The PDK used here is IHP SG13G2 with a modified .lib file: the timing, capacitance and power values were changed, while the .lef, .gds and wire RC files are unchanged. All results below are for the modified .lib, and differ from what the original PDK gives.

[src/rtl/debouncer_multi.sv]
// Multi-channel debouncer: synchroniser, per-channel stability counter, edge and long-press one-shots.
// raw->clean latency is SYNC_STAGES+MAX_COUNT edges; pulses register alongside clean; no backpressure.
module debouncer_multi #(
  parameter int CHANNELS    = 4,
  parameter int MAX_COUNT   = 240000,
  parameter int LONG_COUNT  = 24000000,
  parameter int SYNC_STAGES = 2,
  parameter bit INIT_LEVEL  = 1'b0
) (
  input  logic                clk,
  input  logic                rst_n,
  input  logic [CHANNELS-1:0] raw_signal,
  output logic [CHANNELS-1:0] clean_signal,
  output logic [CHANNELS-1:0] rise_pulse,
  output logic [CHANNELS-1:0] fall_pulse,
  output logic [CHANNELS-1:0] long_press,
  output logic                any_change
);

  localparam int CW = $clog2(MAX_COUNT + 1);
  localparam int LW = $clog2(LONG_COUNT + 1);
  localparam logic [CW-1:0] DB_LAST = CW'(MAX_COUNT - 1);
  localparam logic [LW-1:0] LP_LAST = LW'(LONG_COUNT - 1);
  localparam logic [LW-1:0] LP_MAX  = LW'(LONG_COUNT);

  logic [CHANNELS-1:0] sync_q [SYNC_STAGES];
  logic [CHANNELS-1:0] sync;
  logic [CHANNELS-1:0] accept;

  // Plain flop chain: nothing may sit between stages.
  always_ff @(posedge clk or negedge rst_n) begin
    if (!rst_n) begin
      for (int s = 0; s < SYNC_STAGES; s++) begin
        sync_q[s] <= {CHANNELS{INIT_LEVEL}};
      end
    end else begin
      sync_q[0] <= raw_signal;
      for (int s = 1; s < SYNC_STAGES; s++) begin
        sync_q[s] <= sync_q[s-1];
      end
    end
  end

  assign sync = sync_q[SYNC_STAGES-1];

  genvar i;
  generate
    for (i = 0; i < CHANNELS; i++) begin : g_ch
      logic [CW-1:0] db_cnt;
      logic [LW-1:0] lp_cnt;
      logic          clean_q;
      logic          rise_q;
      logic          fall_q;
      logic          long_q;

      // Accept on the MAX_COUNT-th consecutive cycle of disagreement.
      assign accept[i] = (sync[i] != clean_q) && (db_cnt == DB_LAST);

      always_ff @(posedge clk or negedge rst_n) begin
        if (!rst_n) begin
          db_cnt  <= '0;
          clean_q <= INIT_LEVEL;
          rise_q  <= 1'b0;
          fall_q  <= 1'b0;
        end else begin
          rise_q <= accept[i] & sync[i];
          fall_q <= accept[i] & ~sync[i];
          if (sync[i] == clean_q) begin
            db_cnt <= '0;
          end else if (accept[i]) begin
            clean_q <= sync[i];
            db_cnt  <= '0;
          end else begin
            db_cnt <= db_cnt + 1'b1;
          end
        end
      end

      // Saturating hold counter; the one-shot fires only on the LAST->MAX step.
      always_ff @(posedge clk or negedge rst_n) begin
        if (!rst_n) begin
          lp_cnt <= '0;
          long_q <= 1'b0;
        end else begin
          long_q <= clean_q && (lp_cnt == LP_LAST);
          if (!clean_q) begin
            lp_cnt <= '0;
          end else if (lp_cnt != LP_MAX) begin
            lp_cnt <= lp_cnt + 1'b1;
          end
        end
      end

      assign clean_signal[i] = clean_q;
      assign rise_pulse[i]   = rise_q;
      assign fall_pulse[i]   = fall_q;
      assign long_press[i]   = long_q;
    end
  endgenerate

  always_ff @(posedge clk or negedge rst_n) begin
    if (!rst_n) begin
      any_change <= 1'b0;
    end else begin
      any_change <= |accept;
    end
  end

endmodule

[config.mk]
export PLATFORM = ihp-sg13g2
export DESIGN_NAME = debouncer_multi
export DESIGN_NICKNAME = d
export VERILOG_FILES = /design/src/rtl/debouncer_multi.sv
export SDC_FILE = /design/constraint.sdc
export NUM_CORES = 1
export LEC_CHECK = 0
export BUFFER_PORTS_ARGS = -buffer_cell sg13g2_buf_2
export CAP_MARGIN = 10
export CORE_MARGIN = 20
export CORE_UTILIZATION = 40
export DETAILED_ROUTE_END_ITERATION = 6
export LIB_FILES = /design/modified/sg13g2_stdcell_typ_1p20V_25C.lib
export PLACE_DENSITY = 0.64
export SLEW_MARGIN = 20
export SYNTH_ARGS = -nofsm -noshare
export SYNTH_HDL_FRONTEND = slang
export SYNTH_SLANG_ARGS = --single-unit
[constraint.sdc]
create_clock -name clk -period 3.4 [get_ports clk]
set_clock_uncertainty 0.05 [all_clocks]
set_input_delay 0.51 -clock clk [delete_from_list [all_inputs] [get_ports clk]]
set_output_delay 0.51 -clock clk [all_outputs]
set_load 0.02 [all_outputs]
[ihp-sg13g2_excerpts/config.mk]
# From ihp-sg13g2/config.mk (excerpt)
# The design's config.mk overrides what is set with ?=.
export DONT_USE_CELLS += \
sg13g2_lgcp_1 \
sg13g2_sighold \
sg13g2_slgcp_1 \
sg13g2_dfrbp_2
export IO_PLACER_V ?= Metal2
export IO_PLACER_H ?= Metal3
export MIN_ROUTING_LAYER    ?= Metal2
export MAX_ROUTING_LAYER    ?= Metal5
[ihp-sg13g2_excerpts/tech.lef]
# From ihp-sg13g2/lef/sg13g2_tech.lef (excerpt)
LAYER Metal2
  TYPE ROUTING ;
  DIRECTION VERTICAL ;
  PITCH 0.48 ;
  WIDTH 0.20 ;
END Metal2
LAYER Metal3
  TYPE ROUTING ;
  DIRECTION HORIZONTAL ;
  PITCH 0.42 ;
  WIDTH 0.20 ;
END Metal3
LAYER Metal4
  TYPE ROUTING ;
  DIRECTION VERTICAL ;
  PITCH 0.48 ;
  WIDTH 0.20 ;
END Metal4
LAYER Metal5
  TYPE ROUTING ;
  DIRECTION HORIZONTAL ;
  PITCH 0.42 ;
  WIDTH 0.20 ;
END Metal5
# From ihp-sg13g2/lef/sg13g2_stdcell.lef (excerpt)
SITE CoreSite
  CLASS CORE ;
  SIZE 0.48 BY 3.78 ;
END CoreSite
[ihp-sg13g2_excerpts/setRC.tcl]
# From ihp-sg13g2/setRC.tcl (excerpt)
# Resistance in kohm and capacitance in pF, per um of wire. Final timing uses extracted values instead.
set_layer_rc -layer Metal2 -resistance 2.53519E-03 -capacitance 1.69121E-04
set_layer_rc -layer Metal3 -resistance 1.54329E-03 -capacitance 1.82832E-04
set_layer_rc -layer Metal4 -resistance 6.31424E-04 -capacitance 1.66454E-04
set_layer_rc -layer Metal5 -resistance 6.84051E-04 -capacitance 8.57431E-05
set_wire_rc -signal -resistance 2.07259E-03 -capacitance 1.73072E-04
set_wire_rc -clock -resistance 2.48603E-03 -capacitance 1.44812E-04
[ihp-sg13g2_excerpts/modified/cells.lib]
/* modified .lib: these are not the original PDK's values */
/* Excerpt of the modified library that the flow read. Cells: for some kinds of gate, the type with
   the most instances after synthesis of the first run. Some cells of the worst setup path after
   layout of the first run are included. Some of that path's arcs have their delay table, with only
   the index points near the path's slews and loads. Where several tables fit an arc's edges, the
   slowest sets its delay; tables that set no delay on this path are left out. Further tables are
   examples, with their first few index points only. Everything else is left out. */
/* /design/modified/sg13g2_stdcell_typ_1p20V_25C.lib (modified) */
library (sg13g2_stdcell_typ_1p20V_25C) {
  delay_model : table_lookup;
  capacitive_load_unit (1,pf);
  leakage_power_unit : "1pW";
  time_unit : "1ns";
  voltage_unit : "1V";
  nom_voltage : 1.2;
  power_lut_template (POWER_7x7ds1) {
    variable_1 : input_transition_time;
    variable_2 : total_output_net_capacitance;
  }
  lu_table_template (TIMING_DELAY_7x7ds1) {
    variable_1 : input_net_transition;
    variable_2 : total_output_net_capacitance;
  }
  power_lut_template (passive_POWER_7x1ds1) {
    variable_1 : input_transition_time;
  }
  cell (sg13g2_a21oi_1) {
    area : 9.072;
    cell_leakage_power : 76.6996;
    pin (Y) {
      direction : "output";
      function : "!((A1*A2)+B1)";
      timing () {
        related_pin : "A1";
        timing_sense : negative_unate;
        timing_type : combinational;
        cell_rise (TIMING_DELAY_7x7ds1) {
          index_1 ("0.0186, 0.0966, 0.174");
          index_2 ("0.001, 0.0234");
          values ( \
            "0.0473793, 0.18049", \
            "0.0733743, 0.213274", \
            "0.087604, 0.240837" \
          );
        }
      }
    }
    pin (A1) {
      direction : "input";
      capacitance : 0.00256183;
      rise_capacitance : 0.00253803;
      fall_capacitance : 0.00258563;
    }
    pin (A2) {
      direction : "input";
      capacitance : 0.00259207;
      rise_capacitance : 0.00263145;
      fall_capacitance : 0.00255269;
    }
    pin (B1) {
      direction : "input";
      capacitance : 0.00244655;
      rise_capacitance : 0.00250648;
      fall_capacitance : 0.00238662;
    }
  }
  cell (sg13g2_and2_1) {
    area : 9.072;
    cell_leakage_power : 100.455;
    pin (X) {
      direction : "output";
      function : "(A*B)";
      timing () {
        related_pin : "A";
        timing_sense : positive_unate;
        timing_type : combinational;
        cell_rise (TIMING_DELAY_7x7ds1) {
          index_1 ("0.0186, 0.0966, 0.174");
          index_2 ("0.001, 0.0234");
          values ( \
            "0.0941424, 0.191816", \
            "0.139852, 0.238908", \
            "0.169848, 0.270077" \
          );
        }
      }
    }
    pin (A) {
      direction : "input";
      capacitance : 0.00261884;
      rise_capacitance : 0.0026207;
      fall_capacitance : 0.00261696;
    }
    pin (B) {
      direction : "input";
      capacitance : 0.0026122;
      rise_capacitance : 0.00266718;
      fall_capacitance : 0.00255722;
    }
  }
  cell (sg13g2_buf_1) {
    area : 7.2576;
    cell_leakage_power : 73.9124;
    pin (X) {
      direction : "output";
      function : "A";
      timing () {
        related_pin : "A";
        timing_sense : positive_unate;
        timing_type : combinational;
        cell_rise (TIMING_DELAY_7x7ds1) {
          index_1 ("0.0186, 0.0966");
          index_2 ("0.001, 0.0234");
          values ( \
            "0.0631201, 0.14645", \
            "0.105377, 0.18952" \
          );
        }
      }
    }
    pin (A) {
      direction : "input";
      capacitance : 0.00199178;
      rise_capacitance : 0.0020176;
      fall_capacitance : 0.00196596;
    }
  }
  cell (sg13g2_dfrbpq_1) {
    area : 48.9888;
    cell_leakage_power : 214.417;
    pin (Q) {
      direction : "output";
      function : "IQ";
      timing () {
        related_pin : "CLK";
        timing_sense : non_unate;
        timing_type : rising_edge;
        cell_rise (TIMING_DELAY_7x7ds1) {
          index_1 ("0.0186, 0.0966, 0.174");
          index_2 ("0.0234, 0.039");
          values ( \
            "0.248143, 0.296657", \
            "0.290866, 0.33951", \
            "0.31948, 0.368112" \
          );
        }
      }
    }
    pin (CLK) {
      direction : "input";
      capacitance : 0.00249271;
      rise_capacitance : 0.00267242;
      fall_capacitance : 0.00228306;
      internal_power () {
        rise_power (passive_POWER_7x1ds1) {
          index_1 ("0.0186, 0.0966, 0.174");
          values ( \
            "0.00817463, 0.00788877, 0.00790831" \
          );
        }
      }
    }
    pin (D) {
      direction : "input";
      capacitance : 0.00127766;
      rise_capacitance : 0.00126858;
      fall_capacitance : 0.00128675;
    }
    pin (RESET_B) {
      direction : "input";
      capacitance : 0.00457799;
      rise_capacitance : 0.00458693;
      fall_capacitance : 0.00457054;
    }
    ff (IQ,IQN) {
      clear : "RESET_B'";
      clocked_on : "CLK";
      next_state : "D";
    }
  }
  cell (sg13g2_inv_1) {
    area : 5.4432;
    cell_leakage_power : 31.5016;
    pin (Y) {
      direction : "output";
      function : "!(A)";
      timing () {
        related_pin : "A";
        timing_sense : negative_unate;
        timing_type : combinational;
        cell_rise (TIMING_DELAY_7x7ds1) {
          index_1 ("0.0186, 0.0966, 0.174");
          index_2 ("0.001, 0.0234, 0.039");
          values ( \
            "0.0261172, 0.107819, 0.162734", \
            "0.0505884, 0.161771, 0.218874", \
            "0.0628133, 0.204508, 0.268271" \
          );
        }
      }
    }
    pin (A) {
      direction : "input";
      capacitance : 0.00252336;
      rise_capacitance : 0.0025689;
      fall_capacitance : 0.00247782;
    }
  }
  cell (sg13g2_mux2_1) {
    area : 18.144;
    cell_leakage_power : 100.999;
    pin (X) {
      direction : "output";
      function : "(!S*A0)+(S*A1)";
      timing () {
        related_pin : "S";
        timing_sense : negative_unate;
        timing_type : combinational;
        when : "(A0 * !A1)";
        cell_rise (TIMING_DELAY_7x7ds1) {
          index_1 ("0.0966, 0.174, 0.3294");
          index_2 ("0.001, 0.0234");
          values ( \
            "0.162261, 0.237848", \
            "0.184835, 0.260393", \
            "0.216875, 0.292504" \
          );
        }
      }
    }
    pin (A0) {
      direction : "input";
      capacitance : 0.00300299;
      rise_capacitance : 0.00304885;
      fall_capacitance : 0.00295713;
    }
    pin (A1) {
      direction : "input";
      capacitance : 0.00311538;
      rise_capacitance : 0.00316105;
      fall_capacitance : 0.00306971;
    }
    pin (S) {
      direction : "input";
      capacitance : 0.00545433;
      rise_capacitance : 0.00550432;
      fall_capacitance : 0.00540435;
    }
  }
  cell (sg13g2_nand4_1) {
    area : 10.8864;
    cell_leakage_power : 41.2073;
    pin (Y) {
      direction : "output";
      function : "!(A*B*C*D)";
      timing () {
        related_pin : "A";
        timing_sense : negative_unate;
        timing_type : combinational;
        cell_fall (TIMING_DELAY_7x7ds1) {
          index_1 ("0.0966, 0.174");
          index_2 ("0.0234, 0.039, 0.0648");
          values ( \
            "0.417727, 0.608321, 0.922594", \
            "0.469255, 0.661049, 0.975448" \
          );
        }
      }
      timing () {
        related_pin : "D";
        timing_sense : negative_unate;
        timing_type : combinational;
        cell_fall (TIMING_DELAY_7x7ds1) {
          index_1 ("0.3294, 0.6408, 1.263");
          index_2 ("0.001, 0.0234");
          values ( \
            "0.236359, 0.548723", \
            "0.290833, 0.654684", \
            "0.354521, 0.823892" \
          );
        }
      }
    }
    pin (A) {
      direction : "input";
      capacitance : 0.00335911;
      rise_capacitance : 0.00339589;
      fall_capacitance : 0.00332231;
    }
    pin (B) {
      direction : "input";
      capacitance : 0.0035221;
      rise_capacitance : 0.00363517;
      fall_capacitance : 0.00340902;
    }
    pin (C) {
      direction : "input";
      capacitance : 0.00354401;
      rise_capacitance : 0.00367195;
      fall_capacitance : 0.00341607;
    }
    pin (D) {
      direction : "input";
      capacitance : 0.00350923;
      rise_capacitance : 0.00365189;
      fall_capacitance : 0.00336658;
    }
  }
  cell (sg13g2_nor2_1) {
    area : 7.2576;
    cell_leakage_power : 37.3156;
    pin (Y) {
      direction : "output";
      function : "!(A+B)";
      internal_power () {
        related_pin : "B";
        rise_power (POWER_7x7ds1) {
          index_1 ("0.0186, 0.0966");
          index_2 ("0.001, 0.0234");
          values ( \
            "0.00145998, 0.00173305", \
            "0.00140546, 0.0015675" \
          );
        }
      }
    }
    pin (A) {
      direction : "input";
      capacitance : 0.00279743;
      rise_capacitance : 0.00277121;
      fall_capacitance : 0.00282365;
    }
    pin (B) {
      direction : "input";
      capacitance : 0.00268554;
      rise_capacitance : 0.00275335;
      fall_capacitance : 0.00261771;
    }
  }
  cell (sg13g2_nor4_2) {
    area : 21.7728;
    pin (Y) {
      direction : "output";
      function : "!(A+B+C+D)";
      timing () {
        related_pin : "B";
        timing_sense : negative_unate;
        timing_type : combinational;
        cell_rise (TIMING_DELAY_7x7ds1) {
          index_1 ("0.3294, 0.6408, 1.263");
          index_2 ("0.001, 0.0468");
          values ( \
            "0.304442, 0.835544", \
            "0.353305, 0.963064", \
            "0.408709, 1.1623" \
          );
        }
      }
    }
    pin (A) {
      direction : "input";
      capacitance : 0.00529817;
      rise_capacitance : 0.00523696;
      fall_capacitance : 0.00535937;
    }
    pin (B) {
      direction : "input";
      capacitance : 0.00525979;
      rise_capacitance : 0.00524383;
      fall_capacitance : 0.00527574;
    }
    pin (C) {
      direction : "input";
      capacitance : 0.0052183;
      rise_capacitance : 0.00524414;
      fall_capacitance : 0.00519245;
    }
    pin (D) {
      direction : "input";
      capacitance : 0.00509125;
      rise_capacitance : 0.00526119;
      fall_capacitance : 0.00492132;
    }
  }
  cell (sg13g2_o21ai_1) {
    area : 9.072;
    cell_leakage_power : 84.8488;
    pin (Y) {
      direction : "output";
      function : "!((A1+A2)*B1)";
      timing () {
        related_pin : "A1";
        timing_sense : negative_unate;
        timing_type : combinational;
        cell_rise (TIMING_DELAY_7x7ds1) {
          index_1 ("0.0186, 0.0966, 0.174");
          index_2 ("0.001, 0.0234, 0.039");
          values ( \
            "0.124325, 0.415946, 0.61563", \
            "0.177348, 0.47622, 0.67643", \
            "0.211824, 0.527803, 0.728746" \
          );
        }
      }
    }
    pin (A1) {
      direction : "input";
      capacitance : 0.00424815;
      rise_capacitance : 0.00436487;
      fall_capacitance : 0.00413144;
    }
    pin (A2) {
      direction : "input";
      capacitance : 0.00420916;
      rise_capacitance : 0.0044447;
      fall_capacitance : 0.00397361;
    }
    pin (B1) {
      direction : "input";
      capacitance : 0.00404413;
      rise_capacitance : 0.00415752;
      fall_capacitance : 0.00393075;
    }
  }
  cell (sg13g2_or3_1) {
    area : 12.7008;
    cell_leakage_power : 102.415;
    pin (X) {
      direction : "output";
      function : "(A+B+C)";
      timing () {
        related_pin : "A";
        timing_sense : positive_unate;
        timing_type : combinational;
        cell_rise (TIMING_DELAY_7x7ds1) {
          index_1 ("0.0186, 0.0966");
          index_2 ("0.001, 0.0234");
          values ( \
            "0.0852144, 0.1745", \
            "0.139183, 0.22899" \
          );
        }
      }
    }
    pin (A) {
      direction : "input";
      capacitance : 0.00267206;
      rise_capacitance : 0.00268295;
      fall_capacitance : 0.00266117;
    }
    pin (B) {
      direction : "input";
      capacitance : 0.00260346;
      rise_capacitance : 0.00264131;
      fall_capacitance : 0.00256561;
    }
    pin (C) {
      direction : "input";
      capacitance : 0.00247517;
      rise_capacitance : 0.00257437;
      fall_capacitance : 0.00237598;
    }
  }
  cell (sg13g2_xnor2_1) {
    area : 14.5152;
    cell_leakage_power : 171.395;
    pin (Y) {
      direction : "output";
      function : "!(A^B)";
      timing () {
        related_pin : "A";
        timing_sense : non_unate;
        timing_type : combinational;
        cell_rise (TIMING_DELAY_7x7ds1) {
          index_1 ("0.0186, 0.0966");
          index_2 ("0.001, 0.0234");
          values ( \
            "0.0772425, 0.264709", \
            "0.116352, 0.310388" \
          );
        }
      }
      internal_power () {
        related_pin : "B";
        rise_power (POWER_7x7ds1) {
          index_1 ("0.0186, 0.0966, 0.174");
          index_2 ("0.001, 0.0234");
          values ( \
            "0.00636373, 0.00633728", \
            "0.00609398, 0.0062201", \
            "0.00609844, 0.00623125" \
          );
        }
      }
    }
    pin (A) {
      direction : "input";
      capacitance : 0.00505961;
      rise_capacitance : 0.00508948;
      fall_capacitance : 0.00502974;
    }
    pin (B) {
      direction : "input";
      capacitance : 0.00457948;
      rise_capacitance : 0.00459865;
      fall_capacitance : 0.00456031;
    }
  }
}
# results with the modified .lib
# Word level (Yosys, flattened, before mapping)
# Index checks and enable logic that the tools add are counted.
# totals
mem_bits_ro,0
input_bits,6
output_inout_bits,17
memories,0
latchBits,0
ram_bits,0
ff_bits,197
elab_cells,104
# classes
add_sub_neg,8
n_eq_ne,24
bitwise,16
n_shift,0
n_div,0
muxes,16
reduce_logical,13
order_cmp,0
multipliers,0
# ops
cell,n
$mux 25,8
$mux 18,8
$add 25x1->25 const B,4
$eq 25x25->1 const B,4
$ne 25x25->1 const B,4
$add 18x1->18 const B,4
$eq 18x18->1 const B,4
$and 1x1->1,8
$logic_and 1x1->1,8
$ne 2x1->1 const B,4
$not 1->1,8
$reduce_and 2->1,4
$eq 1x1->1,4
$ne 1x1->1,4
$reduce_or 4->1,1

# Depth between registers and ports, before layout
# Gate-level depths: netlist of the first run.
# depth
ltp_word,4
mapped_depth,8
mapped_depth_nobuf,4

# Worst setup path after synthesis of the first run
# No wires, ideal clock.
# synth_timing
path_type,reg2reg
startpoint,reg g_ch[2].lp_cnt[2]
endpoint,reg g_ch[2].lp_cnt[19]
t_arrival_ns,1.579
setup_ns,0.133
path_buffers,2
period_less_slack_ns,1.762
path_slack_ns,1.638
required_time_ns,3.217
stages_incl_launch_ff,7
path_cell_list,dfrbpq_1 > buf_2 > nand4_1 > buf_2 > nor4_2 > nand4_1 > mux2_1
# synth_between
elab_chain_cells,3
word_cells_on_any_way,5
cone_classes,1 x add/sub; 2 x eq/ne; 2 x mux
# synth_lines
element,line,source
"start, declared",50,logic [LW-1:0] lp_cnt;
"start signal, assigned",89,lp_cnt <= lp_cnt + 1'b1;
$add 25x1->25,89,
$mux 25,88,end else if (lp_cnt != LP_MAX) begin
$mux 25,86,if (!clean_q) begin
# Parallel ways exist; a longest one is shown, timed or not. The select of a mux whose other input is x is not followed.
# A chain may end at the register's enable or synchronous reset.

# Worst setup path in the final report of the first run
# layout_timing
startpoint,reg g_ch[2].lp_cnt[4]
endpoint,reg g_ch[2].lp_cnt[19]
# Same word-level chain as after synthesis.

# The excerpt's cells in the synthesized netlist of the first run
# synth_cells_by_type
cell_type,n,area_um2
dfrbpq_1,197,9650.8
nor2_1,124,899.9
buf_1,111,805.6
nand4_1,68,740.3
xnor2_1,62,899.9
inv_1,43,234.1
o21ai_1,38,344.7
a21oi_1,35,317.5
and2_1,32,290.3
or3_1,23,292.1
mux2_1,20,362.9
nor4_2,15,326.6
types not in the excerpt (19),365,3960.8
all cells,1133,19125.6

# Worst setup path after layout of the first run, arc by arc
# Extracted parasitics: loads include the wires, and delays are computed at the effective capacitance, not at the whole load.
# layout_launch
path_type,reg2reg
launch_clk_at_ns,0.4589
# layout_path_arcs
cell_type,pins,edges,wire_delay_in_ns,in_slew_ns,output_load_pF,cell_delay_ns,out_arrival_ns
dfrbpq_1,CLK->Q,rise->rise,0.0000,0.0339,0.0330,0.2861,0.7451
nand4_1,A->Y,rise->fall,0.0004,0.1559,0.0314,0.5556,1.3011
nor4_2,B->Y,fall->rise,0.0006,0.5700,0.0351,0.7826,2.0843
nand4_1,D->Y,rise->fall,0.0008,0.6796,0.0078,0.4069,2.4920
mux2_1,S->X,fall->rise,0.0001,0.2681,0.0015,0.2060,2.6980
# layout_capture
t_arrival_ns,2.6980
required_time_ns,3.6846
path_slack_ns,0.9866

# results with the modified .lib
==> flow_metrics.env, run 1 <==
export IMPL_path_cells="nand4_1, nor4_2, nand4_1, mux2_1"
export IMPL_fanout_violations=1
export IMPL_syn_area_um2=19100
export IMPL_dr_pass1_iters=4
export IMPL_violations="fanout limit"
export IMPL_grt_max_degree=17
export IMPL_hold_path_class="in2reg"
export IMPL_worstPathArrival_ns=2.70
export IMPL_core_um2=47100
export IMPL_final_common_cell="dfrbpq_1"
export IMPL_cts_tree="built"
export IMPL_overflow=0
export IMPL_setup_violations=0
export IMPL_grt_setup_unrepaired="false"
export IMPL_drc_errors=0
export IMPL_synth_area_leaders="dfrbpq_1 50%, nor2_1 4.7%, xnor2_1 4.7%"
export IMPL_fin_nets=1121
export IMPL_via_per_inst=6.53
export IMPL_nWellTaps=0
export IMPL_postCtsHoldBufs=0
export IMPL_clk_pin_slew_worst_paths_ns=0.04
export IMPL_ys_ff_latch=197
export IMPL_dieArea_um2=66900
export IMPL_die_w_um=259
export IMPL_tightest_slew_ns=0.712
export IMPL_period_minus_slack_ns=2.41
export IMPL_grt_pass1_vias=7646
export IMPL_min_path_cells=1
export IMPL_place_hpwl_mm=19.0
export IMPL_cp_slowest_cell="nor4_2"
export IMPL_power_switching_uw=693
export IMPL_r2r_end="g_ch[2].lp_cnt[19]$_DFFE_PN0P_"
export IMPL_min_from="raw_signal[2]"
export IMPL_synthDistinctLibCells=31
export IMPL_internal_power_mw=3.18
export IMPL_cts_setup_buffers=0
export IMPL_synth_avg_cell_area_um2=16.9
export IMPL_finish_instance_area_um2=20000
export IMPL_wl_metal4_um=236
export IMPL_wl_per_cell_um=23.7
export IMPL_cp_required_ns=3.68
export IMPL_synth_seq_area_share_pct=50.5
export IMPL_synthCells=1133
export IMPL_clk_latency_ns=0.46
export IMPL_p_comb_share_pct=1.4
export IMPL_end_kind="flop"
export IMPL_max_freq_mhz=414
export IMPL_syn2layout_area_growth_pct=4.71
export IMPL_cp_start_kind="flop"
export IMPL_cpPeakStageDelay_ns=0.78
export IMPL_final_setup_tns_ns=0
export IMPL_report_final_slew_viol_count=0
export IMPL_fp_dieH_um=259
export IMPL_path_class="reg2reg"
export IMPL_wl_metal3_mm=11.3
export IMPL_grt_usage_pct=5.43
export IMPL_drive_gt1_share_pct=8.05
export IMPL_finalHoldViolations=0
export IMPL_timing_rr_start="g_ch[2].lp_cnt[4]$_DFFE_PN0P_"
export IMPL_cts_sink_count=197
export IMPL_rows=57
export IMPL_rrSetupSlack_ns=0.99
export IMPL_yosysTopAreaCellShare_pct=50.5
export IMPL_cts_resized=0
export IMPL_power_density_nw_per_um2=193
export IMPL_antenna_left=0
export IMPL_antenna_cells=0
export IMPL_final_cell_mix="197 x dfrbpq_1, 124 x nor2_1, 68 x nand4_1"
export IMPL_antenna_found_initial=0
export IMPL_cts_buffers=49
export IMPL_p_seq_share_pct=60.3
export IMPL_swShare_pct=17.9
export IMPL_highest_layer="Metal4"
export IMPL_finalCritPeriodShare_pct=71.0
export IMPL_p_clk_share_pct=38.3
export IMPL_grt_pass1_wl_mm=45.5
export IMPL_gpl_final_weighted_congestion=0.459
export IMPL_whs_endpoint="sync_q[6]$_DFF_PN0_"
export IMPL_place_area_um2=18500
export IMPL_num_vias=7304
export IMPL_drv_cap=0
export IMPL_cpMostUsedCell="nand4_1"
export IMPL_cts_buffer_depth=3
export IMPL_rr_worst_depth=4
export IMPL_leakagePower_nw=1460
export IMPL_yosysTopAreaCell="dfrbpq_1"
export IMPL_critPathMaxFanout=7
export IMPL_root_buffer="buf_8"
export IMPL_routed_wl_mm=26.5
export IMPL_htree_levels=5
export IMPL_relSlewSlack_pct=71.6
export IMPL_syn_nets=1139
export IMPL_first_iter_violations=289
export IMPL_yosys_warnings=1
export IMPL_vdd_ir_drop_worst_mv=8.38
export IMPL_io_pins=23
export IMPL_start_util_pct=40.6
export IMPL_port_buffers=22
export IMPL_metal2_length_mm=15.0
export IMPL_status="finished with violations"
==> worst max-delay path by stage <==
| stage | from | to | slack, ns | cells past startpoint |
|---|---|---|---|---|
| 5_1_grt | g_ch[2].lp_cnt[4]$_DFFE_PN0P_ | g_ch[2].lp_cnt[19]$_DFFE_PN0P_ | 0.71 | 4 |
| 2_1_floorplan | g_ch[2].lp_cnt[2]$_DFFE_PN0P_ | g_ch[2].lp_cnt[19]$_DFFE_PN0P_ | 1.64 | 6 |
| 4_1_cts | g_ch[2].lp_cnt[0]$_DFFE_PN0P_ | g_ch[2].lp_cnt[19]$_DFFE_PN0P_ | 1.03 | 4 |
| 3_3_place_gp | g_ch[1].lp_cnt[4]$_DFFE_PN0P_ | g_ch[1].lp_cnt[19]$_DFFE_PN0P_ | 1.14 | 5 |
| 6_report | g_ch[2].lp_cnt[4]$_DFFE_PN0P_ | g_ch[2].lp_cnt[19]$_DFFE_PN0P_ | 0.99 | 4 |
| 3_5_place_dp | g_ch[2].lp_cnt[4]$_DFFE_PN0P_ | g_ch[2].lp_cnt[19]$_DFFE_PN0P_ | 1.05 | 4 |
==> kinds of logic (layout without fill, tap and decap cells) <==
logic type	after synthesis	after routing	share of synthesized area [%]
buffers and inverters	202	187	8.18
AND/OR/NAND/NOR	516	516	26.6
flip-flops	197	197	50.5
multiplexers	20	20	1.90
XOR/XNOR	105	105	7.97
AO/OA/AOI/OAI	93	93	4.90
==> stage by stage <==
stage	utilization, %	total power, mW	cells	hold WS (ns)	worst slack, ns
final	42.6	3.87	1118	0.0997	0.987
after global routing	42.6	4.01	1118	0.0395	0.708
after CTS	42.6	3.91	1118	0.0606	1.03
after detailed placement	39.3	2.42	1064	0.159	1.05
after floorplan	-	2.38	1133	0.156	1.64
after global placement	39.3	2.42	1064	0.157	1.14
==> sequential cells by signal, indices dropped and copies added (netlist names) <==
signal,cells
g_ch.fall_q,4
g_ch.clean_q,4
g_ch.db_cnt,72
sync,4
any_change,1
sync_q,4
g_ch.rise_q,4
g_ch.long_q,4
g_ch.lp_cnt,100
==> worst max-delay path, delay by kind of cell, from the launching register on <==
kind,cells,cell delay [ns]
simple gates,3,1.75
flops,1,0.29
mux,1,0.21
==> power by group through the flow <==
| stage | Combinational [mW] | Clock [mW] | Sequential [mW] |
|---|---|---|---|
| after floorplan | 0.0240 | 0 | 2.36 |
| after global placement | 0.0542 | 0 | 2.36 |
| after detailed placement | 0.0547 | 0 | 2.36 |
| after CTS | 0.0552 | 1.52 | 2.34 |
| after global routing | 0.0614 | 1.61 | 2.34 |
| final | 0.0529 | 1.48 | 2.34 |
==> cell type report <==
cell class,instances,area (µm²)
fill,2793,27000
sequential,197,9650
multi-input combinational,734,7910
clock buffer,49,1500
timing repair buffer,90,699
inverter,43,234
clock inverter,5,27.2
==> cell usage after synthesis (all sizes together) <==
| master | number |
|---|---|
| nand2b | 8 |
| nand2 | 44 |
| o21ai | 38 |
| inv | 43 |
| nand4 | 68 |
| a21o | 8 |
| nor3 | 48 |
| nor2 | 124 |
| xnor2 | 62 |
| a221oi | 12 |
| dfrbpq | 197 |
| nor2b | 10 |
| xor2 | 43 |
| and2 | 32 |
| a21oi | 35 |
| or2 | 5 |
| or4 | 6 |
| or3 | 23 |
| nand3b | 11 |
| nand3 | 60 |
| and3 | 10 |
| nor4 | 39 |
| buf | 159 |
| and4 | 28 |
| mux2 | 20 |
==> metal layers <==
| metal | vias to the layer above | GRT usage [%] |
|---|---|---|
| Metal3 | 63 | 8.55 |
| Metal1 | 3967 | - |
| Metal2 | 3274 | 13.7 |
| Metal5 | - | 0 |
| Metal4 | 0 | 0 |
No activity file was read; power rests on OpenSTA's default activity.
==> run 2, diff against run 1 <==
- clock period: 3.4 -> 2.4 ns (I/O delays scaled with it)
# results with the modified .lib
==> run 2 against run 1 <==
The flow still finishes with violations (fanout limit). Setup slack got worse by 0.56 ns. Critical path depth rose by 1. Highest routed layer unchanged. Register-to-register slack got worse by 0.56 ns. Non-clock buffer count rose by 14. First-iteration DRC count fell by 2.1%. Combinational power rose by 51%. Power rose by 42%. Via count rose by 1.2%. Critical endpoint is now g_ch[3].db_cnt[15]$_DFF_PN0_. Design area rose by 0.78%. Largest cell class unchanged.
==> flow_metrics.env, run 2 (synthesized netlist as in run 1, its figures left out) <==
export IMPL_critPathMaxFanout=6
export IMPL_finalCritPeriodShare_pct=82.1
export IMPL_seqCellArea_um2=9650
export IMPL_dr_pass1_iters=4
export IMPL_drv_cap=0
export IMPL_finalHoldViolations=0
export IMPL_overflow=0
export IMPL_drc_errors=0
export IMPL_fanout_violations=1
export IMPL_path_class="reg2reg"
export IMPL_fin_nets=1135
export IMPL_multi_input_area_um2=7910
export IMPL_antenna_found_initial=0
export IMPL_rrSetupSlack_ns=0.43
export IMPL_end_kind="flop"
export IMPL_p_total_mw=5.49
export IMPL_grt_max_degree=17
export IMPL_power_density_nw_per_um2=272
export IMPL_port_buffers=22
export IMPL_wl_per_cell_um=23.3
export IMPL_root_buffer="buf_8"
export IMPL_grt_pass1_vias=7515
export IMPL_p_comb_share_pct=1.5
export IMPL_cts_buffer_depth=3
export IMPL_p_clk_share_pct=38.3
export IMPL_power_switching_uw=983
export IMPL_clk_latency_ns=0.47
export IMPL_top_regs="g_ch.lp_cnt x100, g_ch.db_cnt x72"
export IMPL_max_freq_mhz=508
export IMPL_status="finished with violations"
export IMPL_hold_path_class="reg2reg"
export IMPL_via_per_inst=6.53
export IMPL_leakagePower_nw=1460
export IMPL_rows=57
export IMPL_antenna_left=0
export IMPL_place_hpwl_mm=19.0
export IMPL_final_cell_mix="197 x dfrbpq_1, 124 x nor2_1, 73 x buf_1"
export IMPL_gpl_final_weighted_congestion=0.459
export IMPL_syn2layout_area_growth_pct=5.52
export IMPL_report_final_slew_viol_count=0
export IMPL_cts_tree="built"
export IMPL_antenna_cells=0
export IMPL_cts_sink_count=197
export IMPL_io_pins=23
export IMPL_cts_setup_buffers=0
export IMPL_start_util_pct=40.6
export IMPL_fp_dieH_um=259
export IMPL_largest_reg_flops=100
export IMPL_setup_violations=0
export IMPL_core_um2=47100
export IMPL_cp_required_ns=2.66
export IMPL_vdd_ir_drop_worst_mv=4.17
export IMPL_timing_rr_start="g_ch[3].db_cnt[0]$_DFF_PN0_"
export IMPL_drive_gt1_share_pct=8.13
export IMPL_nWellTaps=0
export IMPL_period_minus_slack_ns=1.97
export IMPL_die_w_um=259
export IMPL_grt_pass1_wl_mm=44.7
export IMPL_tightest_slew_ns=0.619
export IMPL_cts_buffers=49
export IMPL_crit_end="g_ch[3].db_cnt[15]$_DFF_PN0_"
export IMPL_clk_pin_slew_worst_paths_ns=0.04
export IMPL_final_setup_tns_ns=0
export IMPL_rr_worst_depth=5
export IMPL_swShare_pct=17.9
export IMPL_p_seq_share_pct=60.3
export IMPL_r2r_end="g_ch[3].db_cnt[15]$_DFF_PN0_"
export IMPL_num_vias=7392
export IMPL_first_iter_violations=283
export IMPL_final_common_cell="dfrbpq_1"
export IMPL_internal_power_mw=4.51
export IMPL_n_fill_cell=2774
export IMPL_critPathLaunch="g_ch[3].db_cnt[0]$_DFF_PN0_"
export IMPL_violations="fanout limit"
export IMPL_htree_levels=5
export IMPL_routed_wl_mm=26.4
export IMPL_dieArea_um2=66900
export IMPL_relSlewSlack_pct=75.3
export IMPL_grt_setup_unrepaired="false"
export IMPL_top_register="g_ch.lp_cnt"
export IMPL_grt_usage_pct=5.42
export IMPL_worstPathArrival_ns=2.23
export IMPL_cp_start_kind="flop"
[run 2: cell types whose count changed in the layout (fill, tap and decap cells not counted)]
cell,delta
buf_1,+8
buf_2,+1
buf_8,+1
dlygate4sd3_1,+4
[run 2: worst min-delay path by stage]
stage / start / end / cells after the start
after floorplan: sync_q[4]$_DFF_PN0_ / sync[0]$_DFF_PN0_ / 0
after global placement: sync_q[6]$_DFF_PN0_ / sync[2]$_DFF_PN0_ / 0
after detailed placement: sync_q[6]$_DFF_PN0_ / sync[2]$_DFF_PN0_ / 0
after CTS: sync_q[4]$_DFF_PN0_ / sync[0]$_DFF_PN0_ / 0
after global routing: sync_q[4]$_DFF_PN0_ / sync[0]$_DFF_PN0_ / 0
final: sync_q[4]$_DFF_PN0_ / sync[0]$_DFF_PN0_ / 0
[run 2: final cells by class]
cell class	instances	area share, %
Inverter	43	1.16
Clock inverter	5	0.135
Timing Repair Buffer	104	4.23
Multi-Input combinational cell	734	39.2
Sequential cell	197	47.8
Clock buffer	49	7.45
[run 2: critical path, stage by stage (launching register included)]
cell and delay, ns:
dfrbpq_1 0.27, nand4_1 0.47, buf_1 0.28, nor4_2 0.39, xnor2_1 0.24, nor2_1 0.12
[run 2: what timing repair did]
action	CTS	global route
resized for setup	0	0
hold endpoints to repair	4	0
hold buffers	4	0
[run 2: metal layers]
metal	GRT usage [%]	wire length, µm	vias up
Metal5	0	0	-
Metal3	8.51	11500	67
Metal1	-	-	4003
Metal4	0	275	0
Metal2	13.7	14700	3322
[run 2: through the flow]
step,utilization (%),hold WS [ns],setup slack [ns],area [µm²],instances
5_1_grt,42.9,0.166,0.168,20200,1132
4_1_cts,42.9,0.160,0.418,20200,1132
6_report,42.9,0.162,0.431,20200,1132
2_1_floorplan,-,0.156,0.638,19100,1133
3_5_place_dp,39.5,0.156,0.428,18600,1074
3_3_place_gp,39.5,0.156,0.356,18600,1074
[run 2: power by group through the flow]
stage | Combinational, mW | Sequential [mW] | Clock [mW]
after floorplan | 0.0339 | 3.34 | 0
after global placement | 0.0792 | 3.35 | 0
after detailed placement | 0.0799 | 3.35 | 0
after CTS | 0.0836 | 3.31 | 2.15
after global routing | 0.0935 | 3.31 | 2.27
final | 0.0799 | 3.31 | 2.10
==> run 3, diff against run 2 <==
- clock period: 2.4 -> 1.93 ns (I/O delays scaled with it)
# results with the modified .lib
==> run 3 against run 2 <==
The run still ends with fanout limit unresolved. Count of clock-buffer cells in the layout is the same. Hold slack improved by 0.0045 ns. Critical endpoint is now g_ch[3].db_cnt[14]$_DFF_PN0_. Combinational power is 38% higher. Die area did not move. Fmax grew 4.5%. Flip-flop and latch count unchanged. First-iteration DRC count down 1.4%. Largest power group unchanged. Highest routed layer unchanged. Largest cell class unchanged.
==> flow_metrics.env, run 3 (synthesized netlist as in run 1, its figures left out) <==
export IMPL_grt_max_degree=17
export IMPL_drv_cap=0
export IMPL_antenna_found_initial=0
export IMPL_io_pins=23
export IMPL_wl_per_cell_um=22.9
export IMPL_place_inst=1140
export IMPL_clk_pin_slew_worst_paths_ns=0.04
export IMPL_relSlewSlack_pct=79.6
export IMPL_worstPathArrival_ns=2.15
export IMPL_fin_nets=1213
export IMPL_top_register="g_ch.lp_cnt"
export IMPL_cp_start_kind="flop"
export IMPL_tightest_slew_ns=0.511
export IMPL_grt_pass1_vias=7980
export IMPL_htree_levels=5
export IMPL_violations="fanout limit"
export IMPL_wl_metal4_um=253
export IMPL_dr_pass1_iters=4
export IMPL_port_buffers=22
export IMPL_critPathLaunch="g_ch[3].db_cnt[0]$_DFF_PN0_"
export IMPL_first_iter_violations=279
export IMPL_clk_latency_ns=0.47
export IMPL_status="finished with violations"
export IMPL_gpl_final_weighted_congestion=0.458
export IMPL_leakagePower_nw=1420
export IMPL_final_core_util_pct=44.3
export IMPL_vdd_ir_drop_worst_mv=6.58
export IMPL_routed_wl_mm=27.7
export IMPL_crit_end="g_ch[3].db_cnt[14]$_DFF_PN0_"
export IMPL_worst_slack_ns=0.0464
export IMPL_post_place_ws_ns=0.0429
export IMPL_syn2layout_area_growth_pct=8.97
export IMPL_wl_metal3_mm=11.5
export IMPL_rr_worst_depth=7
export IMPL_grt_pass1_wl_mm=47.0
export IMPL_metal3_usage_pct=8.73
export IMPL_top_regs="g_ch.lp_cnt x100, g_ch.db_cnt x72"
export IMPL_cp_required_ns=2.20
export IMPL_die_w_um=259
export IMPL_via_per_inst=6.32
export IMPL_cts_buffers=49
export IMPL_antenna_left=0
export IMPL_finalCritPeriodShare_pct=97.6
export IMPL_metal4_usage_pct=0
export IMPL_n_fill_cell=2757
export IMPL_cts_buffer_depth=3
export IMPL_end_kind="flop"
export IMPL_final_cell_mix="197 x dfrbpq_1, 134 x buf_1, 124 x nor2_1"
export IMPL_antenna_cells=0
export IMPL_fp_dieH_um=259
export IMPL_drive_gt1_share_pct=9.26
export IMPL_hold_path_class="reg2reg"
export IMPL_overflow=0
export IMPL_min_path_cells=0
export IMPL_metal2_length_mm=15.9
export IMPL_start_util_pct=40.6
export IMPL_max_freq_mhz=531
export IMPL_cts_sink_count=197
export IMPL_final_common_cell="dfrbpq_1"
export IMPL_core_um2=47100
export IMPL_finalHoldViolations=0
export IMPL_critPathMaxFanout=7
export IMPL_r2r_end="g_ch[3].db_cnt[14]$_DFF_PN0_"
export IMPL_report_final_slew_viol_count=0
export IMPL_root_buffer="buf_8"
export IMPL_largest_reg_flops=100
export IMPL_path_class="reg2reg"
export IMPL_power_density_nw_per_um2=329
export IMPL_nWellTaps=0
export IMPL_metal2_usage_pct=14.5
export IMPL_rows=57
export IMPL_p_total_mw=6.85
export IMPL_place_hpwl_mm=20.0
export IMPL_num_vias=7642
export IMPL_dieArea_um2=66900
export IMPL_fanout_violations=1
export IMPL_grt_busiest_layer="Metal2"
export IMPL_grt_usage_pct=5.65
export IMPL_finish_instance_area_um2=20800
export IMPL_timing_rr_start="g_ch[3].db_cnt[0]$_DFF_PN0_"
export IMPL_rrSetupSlack_ns=0.05
export IMPL_drc_errors=0
export IMPL_setup_violations=0
export IMPL_period_minus_slack_ns=1.88
export IMPL_place_area_um2=19100
export IMPL_stdcell_count=1210
export IMPL_cts_tree="built"
## run 3: cell type report
type	count	area [µm²]	area share [%]
multi-input combinational	734	7940	38.1
clock buffer	49	1500	7.22
timing repair buffer	182	1490	7.13
clock inverter	5	27.2	0.131
inverter	43	234	1.12
sequential	197	9650	46.3
## run 3: worst min path at each step
stage	start	to
floorplan	sync_q[4]$_DFF_PN0_	sync[0]$_DFF_PN0_
global placement	sync_q[6]$_DFF_PN0_	sync[2]$_DFF_PN0_
detailed placement	sync_q[6]$_DFF_PN0_	sync[2]$_DFF_PN0_
CTS	sync_q[4]$_DFF_PN0_	sync[0]$_DFF_PN0_
global route	sync_q[4]$_DFF_PN0_	sync[0]$_DFF_PN0_
finish	sync_q[6]$_DFF_PN0_	sync[2]$_DFF_PN0_
## run 3: what timing repair did
item | in CTS | in global routing
endpoints found under the hold margin | 4 | 0
endpoints found under the setup margin | 0 | 33
setup buffers | 0 | 12
resized for setup | 0 | 7
hold buffers | 4 | 0
## run 3: where the power goes
group          switching (mW)  internal [mW]  total, mW
Combinational          0.0811         0.0288      0.110
Clock                    1.14           1.48       2.63
Sequential             0.0153           4.10       4.11
## run 3: critical path, stage by stage (launching register included)
cell and delay (ns):
dfrbpq_1 0.21, nand4_1 0.28, buf_1 0.25, buf_1 0.18, nor4_2 0.29, buf_2 0.22, nand3_1 0.15, nand2b_1 0.10
## run 3: per-layer routing
layer / vias up / part of all wire [%]
Metal5: - / 0
Metal4: 0 / 0.91
Metal3: 68 / 42
Metal2: 3410 / 57
Metal1: 4164 / -
## run 3: through the flow
| stage | hold slack, ns | setup TNS [ns] |
|---|---|---|
| after CTS | 0.164 | 0 |
| after global routing | 0.167 | -0.392 |
| final | 0.167 | 0 |
| after global placement | 0.157 | 0 |
| after detailed placement | 0.158 | 0 |
| after floorplan | 0.156 | 0 |
